**src/rtl/lcd_show_glyph.sv**
```systemverilog
// Renders one font-ROM glyph for the ST7735 path: an 11-word window setup followed by RGB565 pixel bytes.
// Optional integer magnification is compiled in when LCD_GLYPH_SCALE_EN is defined.
module lcd_show_glyph #(
  parameter int GLYPH_W   = 6,
  parameter int GLYPH_H   = 12,
  parameter int FONT_BASE = 0,
  parameter int ROM_LAT   = 1
) (
  input  logic        sys_clk,
  input  logic        sys_rst,
  input  logic        show_char_flag,
  input  logic [6:0]  ascii_num,
  input  logic [8:0]  start_x,
  input  logic [8:0]  start_y,
  input  logic [15:0] fg_color,
  input  logic [15:0] bg_color,
  input  logic [1:0]  scale,
  input  logic        wr_done,
  output logic [11:0] rom_addr,
  input  logic [7:0]  rom_q,
  output logic [8:0]  glyph_data,
  output logic        en_write_glyph,
  output logic        busy,
  output logic        glyph_done
);

  typedef enum logic [2:0] {
    S_IDLE,
    S_WIN,
    S_FETCH,
    S_PIX,
    S_DONE
  } state_t;

  state_t      state_q, state_d;
  logic [6:0]  ascii_q, ascii_d;
  logic [8:0]  xs_q, xs_d;
  logic [8:0]  ys_q, ys_d;
  logic [15:0] fg_q, fg_d;
  logic [15:0] bg_q, bg_d;
  logic [3:0]  word_q, word_d;
  logic [2:0]  fetch_q, fetch_d;
  logic [4:0]  row_q, row_d;
  logic [2:0]  col_q, col_d;
  logic        lo_q, lo_d;
  logic [7:0]  line_q, line_d;

  logic [1:0]  s_m1;
  logic        h_last;
  logic        v_last;

`ifdef LCD_GLYPH_SCALE_EN
  logic [1:0] scale_q, scale_d;
  logic [1:0] h_rep_q, h_rep_d;
  logic [1:0] v_rep_q, v_rep_d;

  assign s_m1   = scale_q;
  assign h_last = (h_rep_q == scale_q);
  assign v_last = (v_rep_q == scale_q);
`else
  logic unused_scale;

  assign unused_scale = ^scale;
  assign s_m1         = 2'd0;
  assign h_last       = 1'b1;
  assign v_last       = 1'b1;
`endif

  logic [8:0]  s_n;
  logic [8:0]  xe;
  logic [8:0]  ye;
  logic [11:0] row_addr;
  logic [15:0] pix_color;
  logic [8:0]  win_word;
  logic        col_last;
  logic        row_last;
  logic        line_end;

  // Window corners wrap mod 512; the panel clips, not this block.
  always_comb begin
    s_n       = 9'(s_m1) + 9'd1;
    xe        = xs_q + 9'(GLYPH_W) * s_n - 9'd1;
    ye        = ys_q + 9'(GLYPH_H) * s_n - 9'd1;
    row_addr  = 12'(FONT_BASE) + 12'(ascii_q) * 12'(GLYPH_H) + 12'(row_q);
    pix_color = line_q[col_q] ? fg_q : bg_q;
    col_last  = (col_q == 3'(GLYPH_W - 1));
    row_last  = (row_q == 5'(GLYPH_H - 1));
    line_end  = lo_q & h_last & col_last;
  end

  always_comb begin
    case (word_q)
      4'd0:    win_word = 9'h02A;
      4'd1:    win_word = {1'b1, 7'd0, xs_q[8]};
      4'd2:    win_word = {1'b1, xs_q[7:0]};
      4'd3:    win_word = {1'b1, 7'd0, xe[8]};
      4'd4:    win_word = {1'b1, xe[7:0]};
      4'd5:    win_word = 9'h02B;
      4'd6:    win_word = {1'b1, 7'd0, ys_q[8]};
      4'd7:    win_word = {1'b1, ys_q[7:0]};
      4'd8:    win_word = {1'b1, 7'd0, ye[8]};
      4'd9:    win_word = {1'b1, ye[7:0]};
      4'd10:   win_word = 9'h02C;
      default: win_word = 9'h000;
    endcase
  end

  // NOTE: flops take non-blocking assignments so every register samples pre-edge values together.
  always_ff @(posedge sys_clk) begin
    if (sys_rst) begin
      state_q <= S_IDLE;
    end else begin
      state_q <= state_d;
    end
  end

  // NOTE: every always_comb output gets a default first so no path can infer a latch.
  always_comb begin
    state_d = state_q;
    case (state_q)
      S_IDLE:  if (show_char_flag) state_d = S_WIN;
      S_WIN:   if (wr_done && word_q == 4'd10) state_d = S_FETCH;
      S_FETCH: if (fetch_q == 3'(ROM_LAT)) state_d = S_PIX;
      S_PIX: begin
        if (wr_done && line_end && v_last) begin
          state_d = row_last ? S_DONE : S_FETCH;
        end
      end
      S_DONE:  state_d = S_IDLE;
      default: state_d = S_IDLE;
    endcase
  end

  always_comb begin
    glyph_data     = 9'h000;
    en_write_glyph = 1'b0;
    busy           = 1'b0;
    glyph_done     = 1'b0;
    rom_addr       = 12'h000;
    case (state_q)
      S_WIN: begin
        en_write_glyph = 1'b1;
        busy           = 1'b1;
        glyph_data     = win_word;
      end
      S_FETCH: begin
        busy     = 1'b1;
        rom_addr = row_addr;
      end
      S_PIX: begin
        en_write_glyph = 1'b1;
        busy           = 1'b1;
        glyph_data     = lo_q ? {1'b1, pix_color[7:0]} : {1'b1, pix_color[15:8]};
      end
      S_DONE:  glyph_done = 1'b1;
      default: ;
    endcase
  end

  always_comb begin
    ascii_d = ascii_q;
    xs_d    = xs_q;
    ys_d    = ys_q;
    fg_d    = fg_q;
    bg_d    = bg_q;
    word_d  = word_q;
    fetch_d = fetch_q;
    row_d   = row_q;
    col_d   = col_q;
    lo_d    = lo_q;
    line_d  = line_q;
    case (state_q)
      S_IDLE: begin
        if (show_char_flag) begin
          ascii_d = ascii_num;
          xs_d    = start_x;
          ys_d    = start_y;
          fg_d    = fg_color;
          bg_d    = bg_color;
          word_d  = 4'd0;
          fetch_d = 3'd0;
          row_d   = 5'd0;
          col_d   = 3'd0;
          lo_d    = 1'b0;
        end
      end
      S_WIN: begin
        if (wr_done) word_d = word_q + 4'd1;
      end
      S_FETCH: begin
        fetch_d = fetch_q + 3'd1;
        if (fetch_q == 3'(ROM_LAT)) begin
          fetch_d = 3'd0;
          line_d  = rom_q;
        end
      end
      S_PIX: begin
        if (wr_done) begin
          lo_d = ~lo_q;
          if (lo_q && h_last) begin
            col_d = col_last ? 3'd0 : col_q + 3'd1;
            if (col_last && v_last) row_d = row_q + 5'd1;
          end
        end
      end
      default: ;
    endcase
  end

  always_ff @(posedge sys_clk) begin
    if (sys_rst) begin
      ascii_q <= '0;
      xs_q    <= '0;
      ys_q    <= '0;
      fg_q    <= '0;
      bg_q    <= '0;
      word_q  <= '0;
      fetch_q <= '0;
      row_q   <= '0;
      col_q   <= '0;
      lo_q    <= 1'b0;
      line_q  <= '0;
    end else begin
      ascii_q <= ascii_d;
      xs_q    <= xs_d;
      ys_q    <= ys_d;
      fg_q    <= fg_d;
      bg_q    <= bg_d;
      word_q  <= word_d;
      fetch_q <= fetch_d;
      row_q   <= row_d;
      col_q   <= col_d;
      lo_q    <= lo_d;
      line_q  <= line_d;
    end
  end

`ifdef LCD_GLYPH_SCALE_EN
  // Horizontal repeats step per finished pixel pair; vertical repeats per finished row line.
  always_comb begin
    scale_d = scale_q;
    h_rep_d = h_rep_q;
    v_rep_d = v_rep_q;
    if (state_q == S_IDLE && show_char_flag) begin
      scale_d = scale;
      h_rep_d = 2'd0;
      v_rep_d = 2'd0;
    end else if (state_q == S_PIX && wr_done && lo_q) begin
      h_rep_d = h_last ? 2'd0 : h_rep_q + 2'd1;
      if (h_last && col_last) v_rep_d = v_last ? 2'd0 : v_rep_q + 2'd1;
    end
  end

  always_ff @(posedge sys_clk) begin
    if (sys_rst) begin
      scale_q <= '0;
      h_rep_q <= '0;
      v_rep_q <= '0;
    end else begin
      scale_q <= scale_d;
      h_rep_q <= h_rep_d;
      v_rep_q <= v_rep_d;
    end
  end
`endif

endmodule

```
**config.mk**
```make
export PLATFORM = asap7
export DESIGN_NAME = lcd_show_glyph
export DESIGN_NICKNAME = d
export VERILOG_FILES = /design/src/rtl/lcd_show_glyph.sv
export SDC_FILE = /design/constraint.sdc
export NUM_CORES = 1
export LEC_CHECK = 0
export ABC_AREA = 0
export CAP_MARGIN = 10
export CORE_ASPECT_RATIO = 1.2
export CORE_MARGIN = 3
export CORE_UTILIZATION = 60
export CORNER = BC
export CTS_CLUSTER_DIAMETER = 10
export DETAILED_ROUTE_END_ITERATION = 7
export DONT_BUFFER_PORTS = 1
export PLACE_DENSITY = 0.77
export SETUP_SLACK_MARGIN = 10.0
export SYNTH_ARGS = -nofsm -noshare
export SYNTH_HDL_FRONTEND = slang
export SYNTH_SLANG_ARGS = --single-unit
```
**constraint.sdc**
```tcl
# times in ps, capacitances in fF
create_clock -name sys_clk -period 440 [get_ports sys_clk]
set_input_delay 44 -clock sys_clk [delete_from_list [all_inputs] [get_ports sys_clk]]
set_output_delay 44 -clock sys_clk [all_outputs]
set_load 5 [all_outputs]
```
**asap7_excerpts/config.mk**
```make
# From asap7/config.mk (excerpt)
# A value set with ?= is a default, which the design's own settings replace.
export DONT_USE_CELLS          = *x1p*_ASAP7* *xp*_ASAP7*
export DONT_USE_CELLS          += SDF* ICG*
export PLACE_DENSITY ?= 0.60
export MIN_ROUTING_LAYER       ?= M2
export MIN_CLK_ROUTING_LAYER   ?= M4
export MAX_ROUTING_LAYER       ?= M7
```
**asap7_excerpts/tech.lef**
```lef
# From asap7/lef/asap7_tech_1x_201209.lef (excerpt)
LAYER M1
  TYPE ROUTING ;
  DIRECTION VERTICAL ;
  PITCH 0.036 ;
  WIDTH 0.018 ;
END M1
LAYER M2
  TYPE ROUTING ;
  DIRECTION HORIZONTAL ;
  WIDTH 0.018 ;
  PITCH 0.045 0.036 ;
END M2
LAYER M3
  TYPE ROUTING ;
  DIRECTION VERTICAL ;
  PITCH 0.036 ;
  WIDTH 0.018 ;
END M3
LAYER M4
  TYPE ROUTING ;
  DIRECTION HORIZONTAL ;
  PITCH 0.048 ;
  WIDTH 0.024 ;
END M4
LAYER M5
  TYPE ROUTING ;
  DIRECTION VERTICAL ;
  PITCH 0.048 ;
  WIDTH 0.024 ;
END M5
LAYER M6
  TYPE ROUTING ;
  DIRECTION HORIZONTAL ;
  PITCH 0.064 ;
  WIDTH 0.032 ;
END M6
LAYER M7
  TYPE ROUTING ;
  DIRECTION VERTICAL ;
  PITCH 0.064 ;
  WIDTH 0.032 ;
  TYPE ROUTING ;
  DIRECTION VERTICAL ;
END M7
# From asap7/lef/asap7sc7p5t_28_R_1x_220121a.lef (excerpt)
SITE asap7sc7p5t
  CLASS CORE ;
  SIZE 0.054 BY 0.270 ;
END asap7sc7p5t
```
**asap7_excerpts/setRC.tcl**
```tcl
# From asap7/setRC.tcl (excerpt)
# kohm/um and fF/um, for estimates until the routed wires are extracted.
set_layer_rc -layer M2 -resistance 4.62311E-02 -capacitance 1.84542E-01
set_layer_rc -layer M3 -resistance 3.63251E-02 -capacitance 1.53955E-01
set_layer_rc -layer M4 -resistance 2.03083E-02 -capacitance 1.89434E-01
set_layer_rc -layer M5 -resistance 1.93005E-02 -capacitance 1.71593E-01
set_layer_rc -layer M6 -resistance 1.18619E-02 -capacitance 1.76146E-01
set_layer_rc -layer M7 -resistance 1.25311E-02 -capacitance 1.47030E-01
set_wire_rc -signal -resistance 3.23151E-02 -capacitance 1.73323E-01
set_wire_rc -clock -resistance 5.13971E-02 -capacitance 1.44549E-01
```
**asap7_excerpts/cells.lib**
```liberty
/* An excerpt, not the whole library; the values are those that the flow read. Cells: for some kinds
   of gate, the type with the most total area after synthesis of the first run. It also covers part
   of the worst setup path after layout of the first run. Delay tables are given for some arcs of
   that path. Of an arc's conditions, only those that set its delay on the path are kept. Units and
   nominal conditions, the same in each file, are given once. Other cells, attributes and tables are
   omitted. */
/* asap7/lib/NLDM/asap7sc7p5t_AO_RVT_FF_nldm_211120.lib.gz */
library (asap7sc7p5t_AO_RVT_FF_nldm_211120) {
  delay_model : table_lookup;
  capacitive_load_unit (1,ff);
  leakage_power_unit : "1pW";
  time_unit : "1ps";
  voltage_unit : "1V";
  nom_temperature : 0;
  nom_voltage : 0.77;
  operating_conditions (PVT_0P77V_0C) {
    process : 1;
    temperature : 0;
    voltage : 0.77;
  }
  lu_table_template (delay_template_7x7_x1) {
    variable_1 : input_net_transition;
    variable_2 : total_output_net_capacitance;
  }
  cell (AOI221x1_ASAP7_75t_R) {
    area : 0.20412;
    pin (Y) {
      direction : output;
      function : "(!A1 * !B1 * !C) + (!A1 * !B2 * !C) + (!A2 * !B1 * !C) + (!A2 * !B2 * !C)";
      max_capacitance : 46.08;
      timing () {
        related_pin : "A1";
        timing_sense : negative_unate;
        timing_type : combinational;
        when : "(A2 * !B1 * !B2 * !C)";
        cell_fall (delay_template_7x7_x1) {
          index_1 ("5, 10, 20, 40, 80, 160, 320");
          index_2 ("0.72, 1.44, 2.88, 5.76, 11.52, 23.04, 46.08");
          values ( \
            "12.5328, 15.6376, 21.6136, 33.2937, 56.4213, 102.402, 194.267", \
            "13.8651, 16.9801, 22.9439, 34.6932, 57.7887, 103.756, 195.588", \
            "16.8595, 19.87, 26.0233, 37.6974, 60.6706, 106.686, 198.554", \
            "21.8026, 25.5347, 31.8912, 43.6913, 66.817, 112.575, 204.468", \
            "28.4452, 33.286, 41.6383, 55.737, 79.2875, 125.534, 217.021", \
            "37.6504, 43.5941, 54.6151, 72.4931, 102.562, 150.865, 242.074", \
            "51.1755, 58.7341, 72.3962, 95.052, 133.724, 195.108, 292.92" \
          );
        }
      }
    }
    pin (A1) {
      direction : input;
      capacitance : 0.975663;
    }
    pin (A2) {
      direction : input;
      capacitance : 0.929709;
    }
    pin (B1) {
      direction : input;
      capacitance : 0.978058;
    }
    pin (B2) {
      direction : input;
      capacitance : 0.937198;
    }
    pin (C) {
      direction : input;
      capacitance : 0.953341;
    }
  }
}
/* asap7/lib/NLDM/asap7sc7p5t_OA_RVT_FF_nldm_211120.lib.gz */
library (asap7sc7p5t_OA_RVT_FF_nldm_211120) {
  cell (OA211x2_ASAP7_75t_R) {
    area : 0.11664;
    leakage_power () {
      value : 109.87;
    }
    pin (Y) {
      direction : output;
      function : "(A1 * B * C) + (A2 * B * C)";
      max_capacitance : 92.16;
    }
    pin (A1) {
      direction : input;
      capacitance : 0.541166;
    }
    pin (A2) {
      direction : input;
      capacitance : 0.570419;
    }
    pin (B) {
      direction : input;
      capacitance : 0.437017;
    }
    pin (C) {
      direction : input;
      capacitance : 0.447261;
    }
  }
}
/* asap7/lib/NLDM/asap7sc7p5t_SIMPLE_RVT_FF_nldm_211120.lib.gz */
library (asap7sc7p5t_SIMPLE_RVT_FF_nldm_250407) {
  lu_table_template (delay_template_7x7) {
    variable_1 : input_net_transition;
    variable_2 : total_output_net_capacitance;
  }
  cell (NAND2x1_ASAP7_75t_R) {
    area : 0.08748;
    cell_leakage_power : 73.0228;
    leakage_power () {
      value : 73.0228;
    }
    pin (Y) {
      direction : output;
      function : "(!A) + (!B)";
      max_capacitance : 46.08;
    }
    pin (A) {
      direction : input;
      capacitance : 1.07898;
    }
    pin (B) {
      direction : input;
      capacitance : 1.08055;
    }
  }
  cell (OR2x2_ASAP7_75t_R) {
    area : 0.08748;
    pin (Y) {
      direction : output;
      function : "(A) + (B)";
      max_capacitance : 92.16;
      timing () {
        related_pin : "B";
        timing_sense : positive_unate;
        timing_type : combinational;
        cell_rise (delay_template_7x7) {
          index_1 ("5, 10, 20, 40, 80, 160, 320");
          index_2 ("1.44, 2.88, 5.76, 11.52, 23.04, 46.08, 92.16");
          values ( \
            "13.5232, 15.8733, 20.0137, 27.7897, 43.0677, 73.4896, 134.273", \
            "15.043, 17.3886, 21.5341, 29.3215, 44.5975, 75.0388, 135.819", \
            "17.8193, 20.1622, 24.3099, 32.0981, 47.3896, 77.8063, 138.588", \
            "21.6832, 24.0893, 28.3038, 36.1642, 51.4196, 81.8846, 142.66", \
            "26.7702, 29.2902, 33.576, 41.4152, 56.7025, 87.1543, 147.935", \
            "33.2783, 36.071, 40.5396, 48.4281, 63.6392, 94.0728, 154.962", \
            "41.3801, 44.5787, 49.4787, 57.5926, 72.8219, 103.213, 164.019" \
          );
        }
      }
    }
    pin (A) {
      direction : input;
      capacitance : 0.574119;
    }
    pin (B) {
      direction : input;
      capacitance : 0.572042;
    }
  }
  cell (XOR2x2_ASAP7_75t_R) {
    area : 0.16038;
    pin (Y) {
      direction : output;
      function : "(A * !B) + (!A * B)";
      max_capacitance : 92.16;
      timing () {
        related_pin : "A";
        timing_sense : non_unate;
        timing_type : combinational;
        cell_fall (delay_template_7x7) {
          index_1 ("5, 10, 20, 40, 80, 160, 320");
          index_2 ("1.44, 2.88, 5.76, 11.52, 23.04, 46.08, 92.16");
          values ( \
            "18.7489, 21.3266, 25.5636, 32.9249, 46.6309, 73.4954, 126.992", \
            "20.2846, 22.86, 27.0952, 34.4645, 48.1726, 75.0396, 128.57", \
            "23.4707, 26.0325, 30.2648, 37.6291, 51.3328, 78.2185, 131.709", \
            "28.8609, 31.5017, 35.8033, 43.1942, 56.9436, 83.8125, 137.337", \
            "36.4853, 39.239, 43.6695, 51.2201, 65.0607, 91.9903, 145.508", \
            "47.3014, 50.3441, 55.0196, 62.7482, 76.6215, 103.519, 157.153", \
            "63.3813, 66.7317, 71.8856, 79.9796, 93.9777, 120.892, 174.429" \
          );
        }
      }
    }
    pin (A) {
      direction : input;
      capacitance : 0.995826;
    }
    pin (B) {
      direction : input;
      capacitance : 1.08174;
    }
  }
}
/* asap7/lib/NLDM/asap7sc7p5t_SEQ_RVT_FF_nldm_220123.lib */
library (asap7sc7p5t_SEQ_RVT_FF_nldm_220123) {
  cell (DFFHQNx1_ASAP7_75t_R) {
    area : 0.2916;
    leakage_power () {
      value : 150.698;
    }
    pin (QN) {
      direction : output;
      function : "IQN";
      max_capacitance : 46.08;
    }
    pin (CLK) {
      direction : input;
      capacitance : 0.52201;
    }
    pin (D) {
      direction : input;
      capacitance : 0.62135;
    }
    ff (IQN,IQNN) {
      clocked_on : "CLK";
      next_state : "!D";
    }
  }
}
```
# Word-level counts from Yosys, hierarchy flattened
# Cells that the tools add are included.
dict set report word_totals {
  regBits 84
  input_bits 71
  output_inout_bits 24
  word_cells 101
}
dict set report classes {
  addsub 9
  multipliers 1
  magnitude_cmp 1
  n_eq_ne 25
  n_mux 34
  bitwise 2
  reduce_logical 17
}
# cell n
set op_table {}
lappend op_table {{$pmux W9 S11} 1}
lappend op_table {{$mux W3} 10}
lappend op_table {{$mux W5} 4}
lappend op_table {{$pmux W9 S2} 1}
lappend op_table {{$sub A9 B1 Y9 const B} 2}
lappend op_table {{$eq A4 B3 Y1 const B} 4}
lappend op_table {{$mux W16} 1}
lappend op_table {{$ne A2 B2 Y1 const B} 8}
lappend op_table {{$add A11 B5 Y12} 1}
lappend op_table {{$eq A4 B4 Y1 const B} 3}
lappend op_table {{$mux W12} 1}
lappend op_table {{$pmux W3 S2} 2}
lappend op_table {{$pmux W3 S4} 1}
lappend op_table {{$pmux W5 S2} 1}
lappend op_table {{$add A9 B3 Y9 const B} 1}
lappend op_table {{$add A9 B4 Y9 const B} 1}
lappend op_table {{$mul A7 B2 Y9 const B} 1}
lappend op_table {{$eq A4 B2 Y1 const B} 2}
lappend op_table {{$mux W4} 2}
lappend op_table {{$mux W8} 1}
lappend op_table {{$pmux W4 S2} 1}
lappend op_table {{$reduce_and A4 Y1} 2}
lappend op_table {{$add A3 B1 Y3 const B} 2}
lappend op_table {{$eq A3 B1 Y1 const B} 2}
lappend op_table {{21 further kinds} 34}

# Depth between registers and ports, before layout
# Gate-level depths: netlist of the first run.
dict set report depth {
  word_depth 5
  mapped_depth 9
  mapped_depth_nobuf 7
}

# Least setup slack after synthesis of the first run
# No wires, ideal clock.
dict set report synth_path {
  path_type {reg2out}
  from {reg ascii_q[1]}
  to {out rom_addr[9]}
  arrival_time_ps 243.1
  required_ps 396.0
  setup_slack_ps 152.9
  path_stages_with_launch 9
  path_buffers 1
  cell_sequence {DFFHQNx1 BUFx3 XOR2x2 FAx1 OR2x2 AO221x1 AOI221x1 AO32x1 OA211x2}
}
dict set report synth_via {
  elab_chain_len 3
}
# item line_no
set synth_rtl {}
lappend synth_rtl {{start, declared} 36} ;# logic [6:0] ascii_q, ascii_d;
lappend synth_rtl {{start signal, assigned} 224} ;# ascii_q <= ascii_d;
lappend synth_rtl {{$mul A7 B2 Y9} 84} ;# row_addr = 12'(FONT_BASE) + 12'(ascii_q) * 12'(GLYPH_H) + 12'(row_q);
lappend synth_rtl {{$add A11 B5 Y12} 84}
lappend synth_rtl {{$mux W12} 140} ;# case (state_q)
lappend synth_rtl {{end, declared} 19} ;# output logic [11:0] rom_addr,
# Every way passes these cells.

# Worst setup path in the final report of the first run
dict set report layout_path {
  from {reg ascii_q[0]}
  to {out rom_addr[9]}
}
# The elaborated chain is that of the path after synthesis.

# Cells and area after synthesis of the first run, for the excerpt's cell types
# lib_cell n area_um2
set synth_cell_usage {}
lappend synth_cell_usage {DFFHQNx1 84 24.494}
lappend synth_cell_usage {OA211x2 76 8.865}
lappend synth_cell_usage {NAND2x1 73 6.386}
lappend synth_cell_usage {OR2x2 20 1.750}
lappend synth_cell_usage {XOR2x2 10 1.604}
lappend synth_cell_usage {AOI221x1 1 0.204}
lappend synth_cell_usage {{types not in the excerpt (32)} 337 32.076}
lappend synth_cell_usage {total 601 75.379}

# Cell delays on the worst setup path of the routed design of the first run
# Loads are pin plus wire capacitance. Wire resistance can move a delay away from a plain table lookup.
dict set report layout_launch {
  path_type {reg2out}
  launch_clk_at_ps 48.6
}
# lib_cell arc edges wire_delay_in_ps input_transition_ps fanout output_load_fF arc_delay_ps
set layout_path_arcs {}
lappend layout_path_arcs {DFFHQNx1 {CLK to QN} {rise to rise} 0.0 20.3 10 11.13 70.1}
lappend layout_path_arcs {XOR2x2 {A to Y} {rise to fall} 1.3 75.1 1 2.40 37.3}
lappend layout_path_arcs {FAx1 {B to CON} {fall to rise} 0.2 12.8 3 2.92 28.7}
lappend layout_path_arcs {OR2x2 {B to Y} {rise to rise} 0.1 49.2 1 0.74 21.7}
lappend layout_path_arcs {AO221x1 {C to Y} {rise to rise} 0.1 7.1 3 2.81 20.1}
lappend layout_path_arcs {AOI221x1 {A1 to Y} {rise to fall} 0.2 22.6 5 4.89 34.8}
lappend layout_path_arcs {AO32x1 {B2 to Y} {fall to fall} 0.2 56.0 1 0.62 34.4}
lappend layout_path_arcs {OA211x2 {A2 to Y} {fall to fall} 0.0 9.1 1 5.96 30.2}
dict set report layout_capture {
  arrival_time_ps 329.4
  required_ps 396.0
  setup_slack_ps 66.6
}

==> results of run 1 <==
[per-stage QoR]
| step | hold slack (ps) | worst slack, ps | area [µm²] |
|---|---|---|---|
| floorplan | 38.7 | 153 | 75.4 |
| global route | 0.350 | 50.2 | 80.4 |
| global placement | 39.7 | 124 | 74.2 |
| detailed placement | 39.8 | 120 | 74.2 |
| CTS | 0.0400 | 62.5 | 77.1 |
| finish | 2.73 | 66.6 | 80.4 |
[worst paths after layout]
path                           start                       to  slack (ps)  cells past startpoint
max reg2reg  state_q[1]$_SDFFE_PP0P_     bg_q[0]$_SDFFE_PP0P_         155                      5
min                          sys_rst  fetch_q[1]$_SDFFE_PP0P_           3                      2
min reg2reg    col_q[2]$_SDFFE_PP0P_    col_q[2]$_SDFFE_PP0P_          54                      2
max          ascii_q[0]$_SDFFE_PP0P_              rom_addr[9]          67                      7
[layer usage]
metal,vias to the layer above,GRT usage
M1,2161,-
M2,2949,0.127
M3,320,0.119
M4,75,0.0426
M5,0,0.0390
M6,0,0
M7,-,0
[sequential cells by signal (all words and copies together) (netlist names)]
| name | cells |
|---|---|
| line_q | 8 |
| col_q | 3 |
| fetch_q | 3 |
| xs_q | 9 |
| fg_q | 16 |
| row_q | 5 |
| word_q | 4 |
| lo_q | 1 |
| ascii_q | 7 |
| state_q | 3 |
| ys_q | 9 |
| bg_q | 16 |
[power by group]
part           internal (mW)  switching [mW]  leakage (nW)
clock network         0.0790           0.113          1.39
logic                  0.122           0.108          35.9
registers              0.329          0.0408          13.6
[worst max-delay path, cell delays in order, from the launching register on]
cell	delay, ps
DFFHQNx1	70
XOR2x2	37
FAx1	29
OR2x2	22
AO221x1	20
AOI221x1	35
AO32x1	34
OA211x2	30
[logic make-up (layout without fill, tap and decap cells)]
| family | Yosys count | count (layout) |
|---|---|---|
| and+or+nand+nor | 210 | 210 |
| DFF | 84 | 84 |
| AOI/OAI and AO/OA | 191 | 191 |
| other | 1 | 1 |
| adders and majority gates | 2 | 2 |
| xor gates and xnor gates | 25 | 25 |
| buffers and inverters | 88 | 111 |
[Yosys cell counts]
| cell type | count |
|---|---|
| OA211x2 | 76 |
| AND4x1 | 6 |
| NOR2x1 | 18 |
| AND3x1 | 32 |
| BUFx4f | 3 |
| AO32x1 | 8 |
| FAx1 | 2 |
| NAND2x1 | 73 |
| OAI22x1 | 1 |
| BUFx6f | 2 |
| INVx2 | 2 |
| AO31x2 | 1 |
| NOR3x1 | 3 |
| OAI21x1 | 23 |
| BUFx3 | 4 |
| OA21x2 | 26 |
| NAND2x2 | 1 |
| AO221x1 | 6 |
| TIELOx1 | 1 |
| AO22x1 | 1 |
| AOI21x1 | 8 |
| AND2x2 | 22 |
| OR5x1 | 3 |
| AOI211x1 | 1 |
| OR3x1 | 22 |
| XOR2x2 | 10 |
| AO222x2 | 5 |
| NAND3x1 | 1 |
| INVx1 | 36 |
| DFFHQNx1 | 84 |
| XNOR2x2 | 14 |
| XOR2x1 | 1 |
| BUFx2 | 41 |
| AOI221x1 | 1 |
| AO21x1 | 34 |
| OR2x2 | 20 |
| OR4x1 | 7 |
| AND5x1 | 2 |
[cell type report]
cell class | count | area [µm²]
Clock buffer | 11 | 1.27
Clock inverter | 5 | 0.919
Tie cell | 1 | 0.0437
Multi-Input combinational cell | 428 | 45.2
Tap cell | 88 | 2.57
Fill cell | 640 | 40.8
Timing Repair Buffer | 57 | 4.24
Inverter | 38 | 1.69
Sequential cell | 84 | 24.5
==> impl_results.md, run 1 <==
- Status: finished, final reports clean
- Global placement routability congestion: 0.541
- Num CTS Buffers: 9
- Sequential area share after synthesis: 0.325
- FMAX: 2680 MHz
- Tot GR Track Use: 0.0663
- DIE HEIGHT: 18.3 µm
- GRT overflow: 0
- Total power: 0.792 mW
- Placed Instances: 641
- Register bit total from synthesis: 84
- Core Box Area: 121 µm²
- First-pass GRT wire length: 2.56 mm
- Top Metal Used: M5
- Max Cap Viol: 0
- TritonCTS Sinks: 84
- Hold Buf Count CTS: 9
- Wl on M2: 596 µm
- Yosys top cell by area: DFFHQNx1
- Crit Path Class: reg2out
- Measured slew at the worst slew-check pin: 154 ps
- Cell variety after synth: 38
- RSZ-0062 raised after global routing: false
- Simple-Gate Fraction of Synth Area: 0.253
- Post_cts resized: 0
- Worst-skew pair later-pin latency: 49 ps
- Die X-Extent: 16.2 µm
- Synth warn: 1
- Critical Path RT: 396 ps
- Syn Std Cell Area: 75.4 µm²
- Post-synthesis compound-gate area fraction: 0.288
- HPWL after DPL: 1.27 mm
- Maximum clock path buffer count: 2
- Fin. Hold Viols: 0
- CTS clock-pin slew for the worst setup and hold paths: 20 ps
- Total die area: 297 µm²
- Nets: 692
- Mean Syn Cell Area: 0.125 µm²
- Starting Density: 0.622
- Core Rows: 44
- Io pins: 95
- Post-synthesis adder-cell area fraction: 0.00542
- WL M4: 194 µm
- Vias in the first global route: 4884
- Top cell type's share of synthesized area: 0.325
- Xor and xnor fraction of the mapped netlist area: 0.0534
- Via density: 7.73
- Total wire length: 1.70 mm
- CP endpoint kind: output port
- Non-Filler Instances: 712
- Largest net degree at the start of global routing: 79
- Commonest non-fill, non-tap cell in the layout: DFFHQNx1
- WL per Instance: 2.39 µm
- Routed via count: 5505
- Crit path launch type: register
- Share of cells above drive strength 1: 0.402
- Dominant combinational cell family by area after synthesis: compound AO/OA/AOI/OAI gates
- Slew headroom: 0.520
- Final core utilization: 0.663
- Buffers added on ports: 0
- Most frequent cells in the layout: DFFHQNx1, OA211x2, NAND2x1, BUFx2, INVx1
- CTS tree: built
- DRC Markers: 0
- Max VDD drop: 4000 µV
- P_leak: 51.0 nW
- Cell Pwr Density: 9850 mW/mm²
- Crit path DAT: 329 ps
- Diodes inserted: 0
- CTS Root Cell: BUFx4
- Starting DRT DRC Count: 207
- Area Overhead vs Synth: 6.67%
- Fin crit period: 373 ps
- Final setup fails: 0
- Synth area leaders: DFFHQNx1, OA211x2, NAND2x1, BUFx2, AO21x1
- Routed Antenna Nets: 0
- Final Skew: 3.54 ps
- Mapped Cells: 601
- H-tree depth: 3
- Min-delay worst type: in2reg
- TNS Setup: 0 ps
- Mapped Nets: 674
- Max Slew Vio Count: 0
- DR pass1 iterations: 5
- CP Max Fanout: 10
- WL M3: 768 µm
- Ratio of final minimum period to clock period: 0.849
- Postcts setup bufs: 0
Note: power is estimated with default switching activity, not from simulation.
==> inputs of run 2 (changes only) <==
Clock period 440 ps to 367 ps, I/O delays scaled along.
==> run 2 against run 1 <==
- global-route usage increased by 0.13 points
- core utilization rose by 0.91 points
- worst hold slack improved by 2.1 ps
- final cell count up 1.5%
- routed wire length rose by 0.88%
- via count rose by 1.9%
- register-to-register slack got worse by 30 ps
- sequential share of layout area down 0.40 points
- sequential cell count unchanged
- critical path depth stayed put
==> impl_results.md, run 2 (synthesis results as in run 1) <==
- Sw Pwr: 0.311 mW (was 0.262 mW)
- Total wire length: 1.72 mm (was 1.70 mm)
- RR Startpoint: state_q[1]$_SDFFE_PP0P_ (unchanged)
- WL per Instance: 2.37 µm (was 2.39 µm)
- DRC Markers: 0 (unchanged)
- Worst setup endpoint: glyph_data[0] (was rom_addr[9])
- Ratio of final minimum period to clock period: 0.929
- Die X-Extent: 16.2 µm (unchanged)
- H-tree depth: 3 (unchanged)
- Pint: 0.688 mW (was 0.530 mW)
- Max VDD drop: 5120 µV (was 4000 µV)
- Buffers added on ports: 0 (unchanged)
- P_leak: 52.9 nW (was 51.0 nW)
- Commonest non-fill, non-tap cell in the layout: DFFHQNx1 (unchanged)
- Crit path launch type: register (unchanged)
- Non-Filler Instances: 723 (was 712)
- Seq pwr share: 0.437 (was 0.466)
- Fin area: 81.5 µm² (was 80.4 µm²)
- Status: finished, final reports clean (unchanged)
- WL M4: 195 µm (was 194 µm)
- Num CTS Buffers: 9 (unchanged)
- Io pins: 95 (unchanged)
- Slew headroom: 0.504 (was 0.520)
- Maximum clock path buffer count: 2 (unchanged)
- Max Slew Vio Count: 0 (unchanged)
- Starting DRT DRC Count: 190 (was 207)
- Core Rows: 44 (unchanged)
- Share of cells above drive strength 1: 0.414 (was 0.402)
- Pre-CTS setup slack: 68.7 ps (was 120 ps)
- Tot GR Track Use: 0.0676 (was 0.0663)
- Crit Path Class: reg2out (unchanged)
- Core Box Area: 121 µm² (unchanged)
- Critical Path RT: 330 ps (was 396 ps)
- Final worst slack: 26.1 ps (was 66.6 ps)
- CP Max Fanout: 17 (was 10)
- Final setup fails: 0 (unchanged)
- R2R cell count: 5 (unchanged)
- FMAX: 2930 MHz
- Multi-input gate area: 45.2 µm² (unchanged)
- Fin. Hold Viols: 0 (unchanged)
- Area Overhead vs Synth: 8.14% (was 6.67%)
- DIE HEIGHT: 18.3 µm (unchanged)
- Most frequent cells in the layout: DFFHQNx1, OA211x2, NAND2x1, BUFx2, INVx1 (unchanged)
- CTS clock-pin slew for the worst setup and hold paths: 21 ps (was 20 ps)
- DR pass1 iterations: 4 (was 5)
- Diodes inserted: 0 (unchanged)
- Routed via count: 5611 (was 5505)
- Biggest registers after layout: bg_q (16), fg_q (16) (unchanged)
- Largest net degree at the start of global routing: 43 (was 79)
- FF+latch area: 24.5 µm² (about the same)
- Wl on M2: 597 µm (was 596 µm)
- Max Cap Viol: 0 (unchanged)
- Worst setup path start: col_q[0]$_SDFFE_PP0P_ (was ascii_q[0]$_SDFFE_PP0P_)
- Fin Hold WS: 4.85 ps (was 2.73 ps)
- Min-delay worst type: in2reg (unchanged)
- R2R Path End: ys_q[2]$_SDFFE_PP0P_ (was bg_q[0]$_SDFFE_PP0P_)
- TNS Setup: 0 ps (unchanged)
- Starting Density: 0.622 (unchanged)
- Via density: 7.76 (was 7.73)
- Fillcell total: 628 (was 640)
- Routed Antenna Nets: 0 (unchanged)
- Global placement routability congestion: 0.542 (was 0.541)
- Total die area: 297 µm² (unchanged)
- CTS Root Cell: BUFx4 (unchanged)
- First-pass GRT wire length: 2.62 mm (was 2.56 mm)
- Measured slew at the worst slew-check pin: 159 ps (was 154 ps)
- WL M3: 769 µm (was 768 µm)
- Fin crit period: 341 ps
- GRT overflow: 0 (unchanged)
- Crit path DAT: 304 ps (was 329 ps)
- Worst-skew pair later-pin latency: 50 ps (was 49 ps)
- Cell Pwr Density: 12200 mW/mm² (was 9850 mW/mm²)
- RSZ-0062 raised after global routing: false (unchanged)
- R2R Setup Slk: 125 ps (was 155 ps)
- Switching part of the total power: 0.311 (was 0.331)
- Final Skew: 3.29 ps (was 3.54 ps)
- TritonCTS Sinks: 84 (unchanged)
- CTS tree: built (unchanged)
- Vias in the first global route: 5220 (was 4884)
- Logic pwr share: 0.286 (was 0.292)
- Placed Instances: 648 (was 641)
- CP endpoint kind: output port (unchanged)
- HPWL after DPL: 1.29 mm (was 1.27 mm)
- Placed cell areas: 74.9 µm² (was 74.2 µm²)
- Nets: 703 (was 692)
- Clk pwr share: 0.277 (was 0.242)
[run 2: cell count changes in the layout (fill, tap and decap cells not counted), sizes merged]
cell,delta
BUF,+14
INV,-1
CKINVDC,-2
[run 2: how the worst min path moves through the flow]
stage / to / cells past startpoint / slack (ps) / startpoint
detailed placement: fetch_q[1]$_SDFFE_PP0P_ / 1 / 33 / sys_rst
global placement: fetch_q[1]$_SDFFE_PP0P_ / 1 / 32 / sys_rst
CTS: line_q[5]$_SDFFE_PP0P_ / 2 / 4 / rom_q[5]
finish: line_q[6]$_SDFFE_PP0P_ / 2 / 5 / rom_q[6]
global route: line_q[0]$_SDFFE_PP0P_ / 2 / 3 / rom_q[0]
floorplan: fetch_q[1]$_SDFFE_PP0P_ / 1 / 31 / sys_rst
[run 2: through the flow]
stage	power, mW	utilization
2_1_floorplan	0.703	-
3_3_place_gp	0.716	0.618
3_5_place_dp	0.719	0.618
4_1_cts	0.998	0.671
5_1_grt	1.02	0.672
6_report	0.999	0.672
[run 2: area by class of cell]
type | instances | area share
clock buffers | 14 | 0.0247
clock inverters | 2 | 0.00286
inverters | 38 | 0.0207
multi-input cells | 428 | 0.554
flip-flops and latches | 84 | 0.301
well taps | 88 | 0.0315
tie cells | 1 | 0.000537
repair buffers | 68 | 0.0647
[run 2: what timing repair did]
action | CTS | global route
setup buffers | 0 | 1
endpoints found under the hold margin | 59 | 0
hold buffers | 58 | 0
gates resized for setup | 0 | 1
setup endpoints to repair | 0 | 5
[run 2: per-layer routing]
| layer | vias up | global-route usage |
|---|---|---|
| M3 | 323 | 0.124 |
| M6 | 2 | 0 |
| M4 | 77 | 0.0326 |
| M2 | 3024 | 0.132 |
| M7 | - | 0 |
| M5 | 2 | 0.0442 |
| M1 | 2183 | - |
[run 2: power groups by stage]
stage	registers (mW)	logic, mW	clock network, mW
CTS	0.436	0.285	0.277
detailed placement	0.449	0.270	0
finish	0.436	0.286	0.277
floorplan	0.437	0.266	0
global placement	0.449	0.267	0
global route	0.438	0.298	0.286
[run 2: critical path: stages (launching register included)]
cell	delay (ps)
DFFHQNx2	62
NAND2x1	8
OA211x2	31
OR3x1	55
NAND2x2	23
BUFx6f	20
OAI21x1	8
AO222x2	40
==> inputs of run 3 (changes only) <==
Settings changed: CTS_BUF_LIST from default to BUFx8_ASAP7_75t_R.
==> run 3 against run 2 <==
- power fell by 2.0%
- combinational power fell by 5%
- sequential power barely moved
- global-route usage fell by 0.063 points
- setup slack improved by 2.0 ps
- largest power group unchanged
- cell area fell by 4.6%
- die area did not move
- clock power fell by 4%
- worst hold slack got worse by 2.3 ps
- core utilization fell by 3.1 points
==> impl_results.md, run 3 (synthesis results as in run 1) <==
- Status: finished, final reports clean (unchanged)
- Die X-Extent: 16.2 µm (unchanged)
- Postcts setup bufs: 0 (unchanged)
- Area Overhead vs Synth: 3.19% (was 8.14%)
- Measured slew at the worst slew-check pin: 159 ps (about the same)
- Diodes inserted: 0 (unchanged)
- Switching part of the total power: 0.318 (was 0.311)
- Slew headroom: 0.502 (was 0.504)
- Logic pwr share: 0.279 (was 0.286)
- CTS Root Cell: BUFx8 (was BUFx4)
- Ratio of final minimum period to clock period: 0.923 (was 0.929)
- Clk pwr share: 0.272 (was 0.277)
- FMAX: 2950 MHz (was 2930 MHz)
- Num CTS Buffers: 9 (unchanged)
- Crit path launch type: register (unchanged)
- Fin crit period: 339 ps (was 341 ps)
- Core Box Area: 121 µm² (unchanged)
- Max Slew Vio Count: 0 (unchanged)
- Maximum clock path buffer count: 2 (unchanged)
- DR pass1 iterations: 4 (unchanged)
- Routed Antenna Nets: 0 (unchanged)
- Vias in the first global route: 4900 (was 5220)
- Nets: 653 (was 703)
- CTS clock-pin slew for the worst setup and hold paths: 14 ps (was 21 ps)
- Wl on M2: 572 µm (was 597 µm)
- M2 Track Usage GR: 0.129 (was 0.132)
- Total wire length: 1.69 mm (was 1.72 mm)
- Largest net degree at the start of global routing: 43 (unchanged)
- Cell Pwr Density: 12600 mW/mm² (was 12200 mW/mm²)
- M4 usage: 0.0375 (was 0.0326)
- GRT overflow: 0 (unchanged)
- Most frequent cells in the layout: DFFHQNx1, OA211x2, NAND2x1, INVx1, AO21x1 (was DFFHQNx1, OA211x2, NAND2x1, BUFx2, INVx1)
- Non-Filler Instances: 673 (was 723)
- CP Max Fanout: 17 (unchanged)
- RR Startpoint: state_q[1]$_SDFFE_PP0P_ (unchanged)
- H-tree depth: 3 (unchanged)
- Pint: 0.667 mW (was 0.688 mW)
- P_leak: 50.3 nW (was 52.9 nW)
- HPWL after DPL: 1.29 mm (unchanged)
- DIE HEIGHT: 18.3 µm (unchanged)
- Via density: 7.99 (was 7.76)
- Max VDD drop: 5130 µV (was 5120 µV)
- Crit Path Class: reg2out (unchanged)
- Starting Density: 0.622 (unchanged)
- Tot GR Track Use: 0.0670 (was 0.0676)
- Commonest non-fill, non-tap cell in the layout: DFFHQNx1 (unchanged)
- First-pass GRT wire length: 2.57 mm (was 2.62 mm)
- Starting DRT DRC Count: 178 (was 190)
- Crit path DAT: 302 ps (was 304 ps)
- R2R Setup Slk: 128 ps (was 125 ps)
- Hold Startpoint: start_x[5] (was rom_q[6])
- DRC Markers: 0 (unchanged)
- WL per Instance: 2.51 µm (was 2.37 µm)
- CP endpoint kind: output port (unchanged)
- Placed Instances: 648 (unchanged)
- Routed via count: 5375 (was 5611)
- Core Rows: 44 (unchanged)
- WL M3: 766 µm (was 769 µm)
- Final Skew: 2.55 ps (was 3.29 ps)
- Final setup fails: 0 (unchanged)
- CTS tree: built (unchanged)
- Total die area: 297 µm² (unchanged)
- Min-delay worst type: in2reg (unchanged)
- Sw Pwr: 0.311 mW (about the same)
- Io pins: 95 (unchanged)
- TritonCTS Sinks: 84 (unchanged)
- WL M4: 211 µm (was 195 µm)
- Worst setup path start: col_q[0]$_SDFFE_PP0P_ (unchanged)
- Global placement routability congestion: 0.542 (unchanged)
- Biggest registers after layout: bg_q (16), fg_q (16) (unchanged)
- GR Util M3: 0.123 (was 0.124)
- Seq pwr share: 0.448 (was 0.437)
- Buffers added on ports: 0 (unchanged)
- Fin Hold WS: 2.60 ps (was 4.85 ps)
- RSZ-0062 raised after global routing: false (unchanged)
- Max Cap Viol: 0 (unchanged)
- Share of cells above drive strength 1: 0.362 (was 0.414)
- Worst-skew pair later-pin latency: 42 ps (was 50 ps)
- Fin. Hold Viols: 0 (unchanged)
- Critical Path RT: 330 ps (about the same)
- TNS Setup: 0 ps (unchanged)
- Most Crowded Layer GR: M2 (unchanged)
[run 3: changes by cell type in the layout (fill, tap and decap cells not counted), sizes merged]
cell	previous run	this run
BUF	82	28
INV	40	44
[run 3: through the flow]
step / area (µm²) / worst slack (ps) / total power, mW / util
floorplan: 75.4 / 87.2 / 0.703 / -
global placement: 74.9 / 71.9 / 0.716 / 0.618
detailed placement: 74.9 / 68.7 / 0.719 / 0.618
CTS: 77.2 / 21.3 / 0.978 / 0.637
global route: 77.8 / 18.4 / 1.01 / 0.642
finish: 77.8 / 28.1 / 0.979 / 0.642
[run 3: critical path: stages, from the launching register on]
cell	delay, ps
DFFHQNx2	60
NAND2x1	8
OA211x2	31
OR3x1	52
NAND2x2	45
AOI21x1	11
AO222x2	41
[run 3: power groups by stage]
stage | sequential (mW) | clock [mW] | combinational [mW]
2_1_floorplan | 0.437 | 0 | 0.266
3_3_place_gp | 0.449 | 0 | 0.267
3_5_place_dp | 0.449 | 0 | 0.270
4_1_cts | 0.439 | 0.268 | 0.272
5_1_grt | 0.441 | 0.279 | 0.285
6_report | 0.439 | 0.267 | 0.273
[run 3: cell type report]
class	count	area, µm²
Multi-Input combinational cell	428	45.2
Fill cell	642	43.5
Sequential cell	84	24.5
Tap cell	88	2.57
Clock buffer	10	1.75
Inverter	38	1.69
Timing Repair Buffer	18	1.56
Clock inverter	6	0.481
Tie cell	1	0.0437
[run 3: final timing paths]
path                                 to  depth (start not counted)
hold reg to reg   col_q[2]$_SDFFE_PP0P_                          2
setup / recovery          glyph_data[2]                          6
hold / removal     xs_q[5]$_SDFFE_PP0P_                          1
setup reg to reg   ys_q[2]$_SDFFE_PP0P_                          5
[run 3: timing repair]
action | in CTS | in global routing
hold buffers | 1 | 8
endpoints found under the hold margin | 3 | 8
endpoints found under the setup margin | 0 | 5
gates resized for setup | 0 | 1
[run 3: layer usage]
layer | share of wire | vias to the layer above
M3 | 0.45 | 346
M1 | - | 2084
M7 | 0 | -
M4 | 0.12 | 72
M6 | 0 | 2
M5 | 0.082 | 2
M2 | 0.34 | 2869
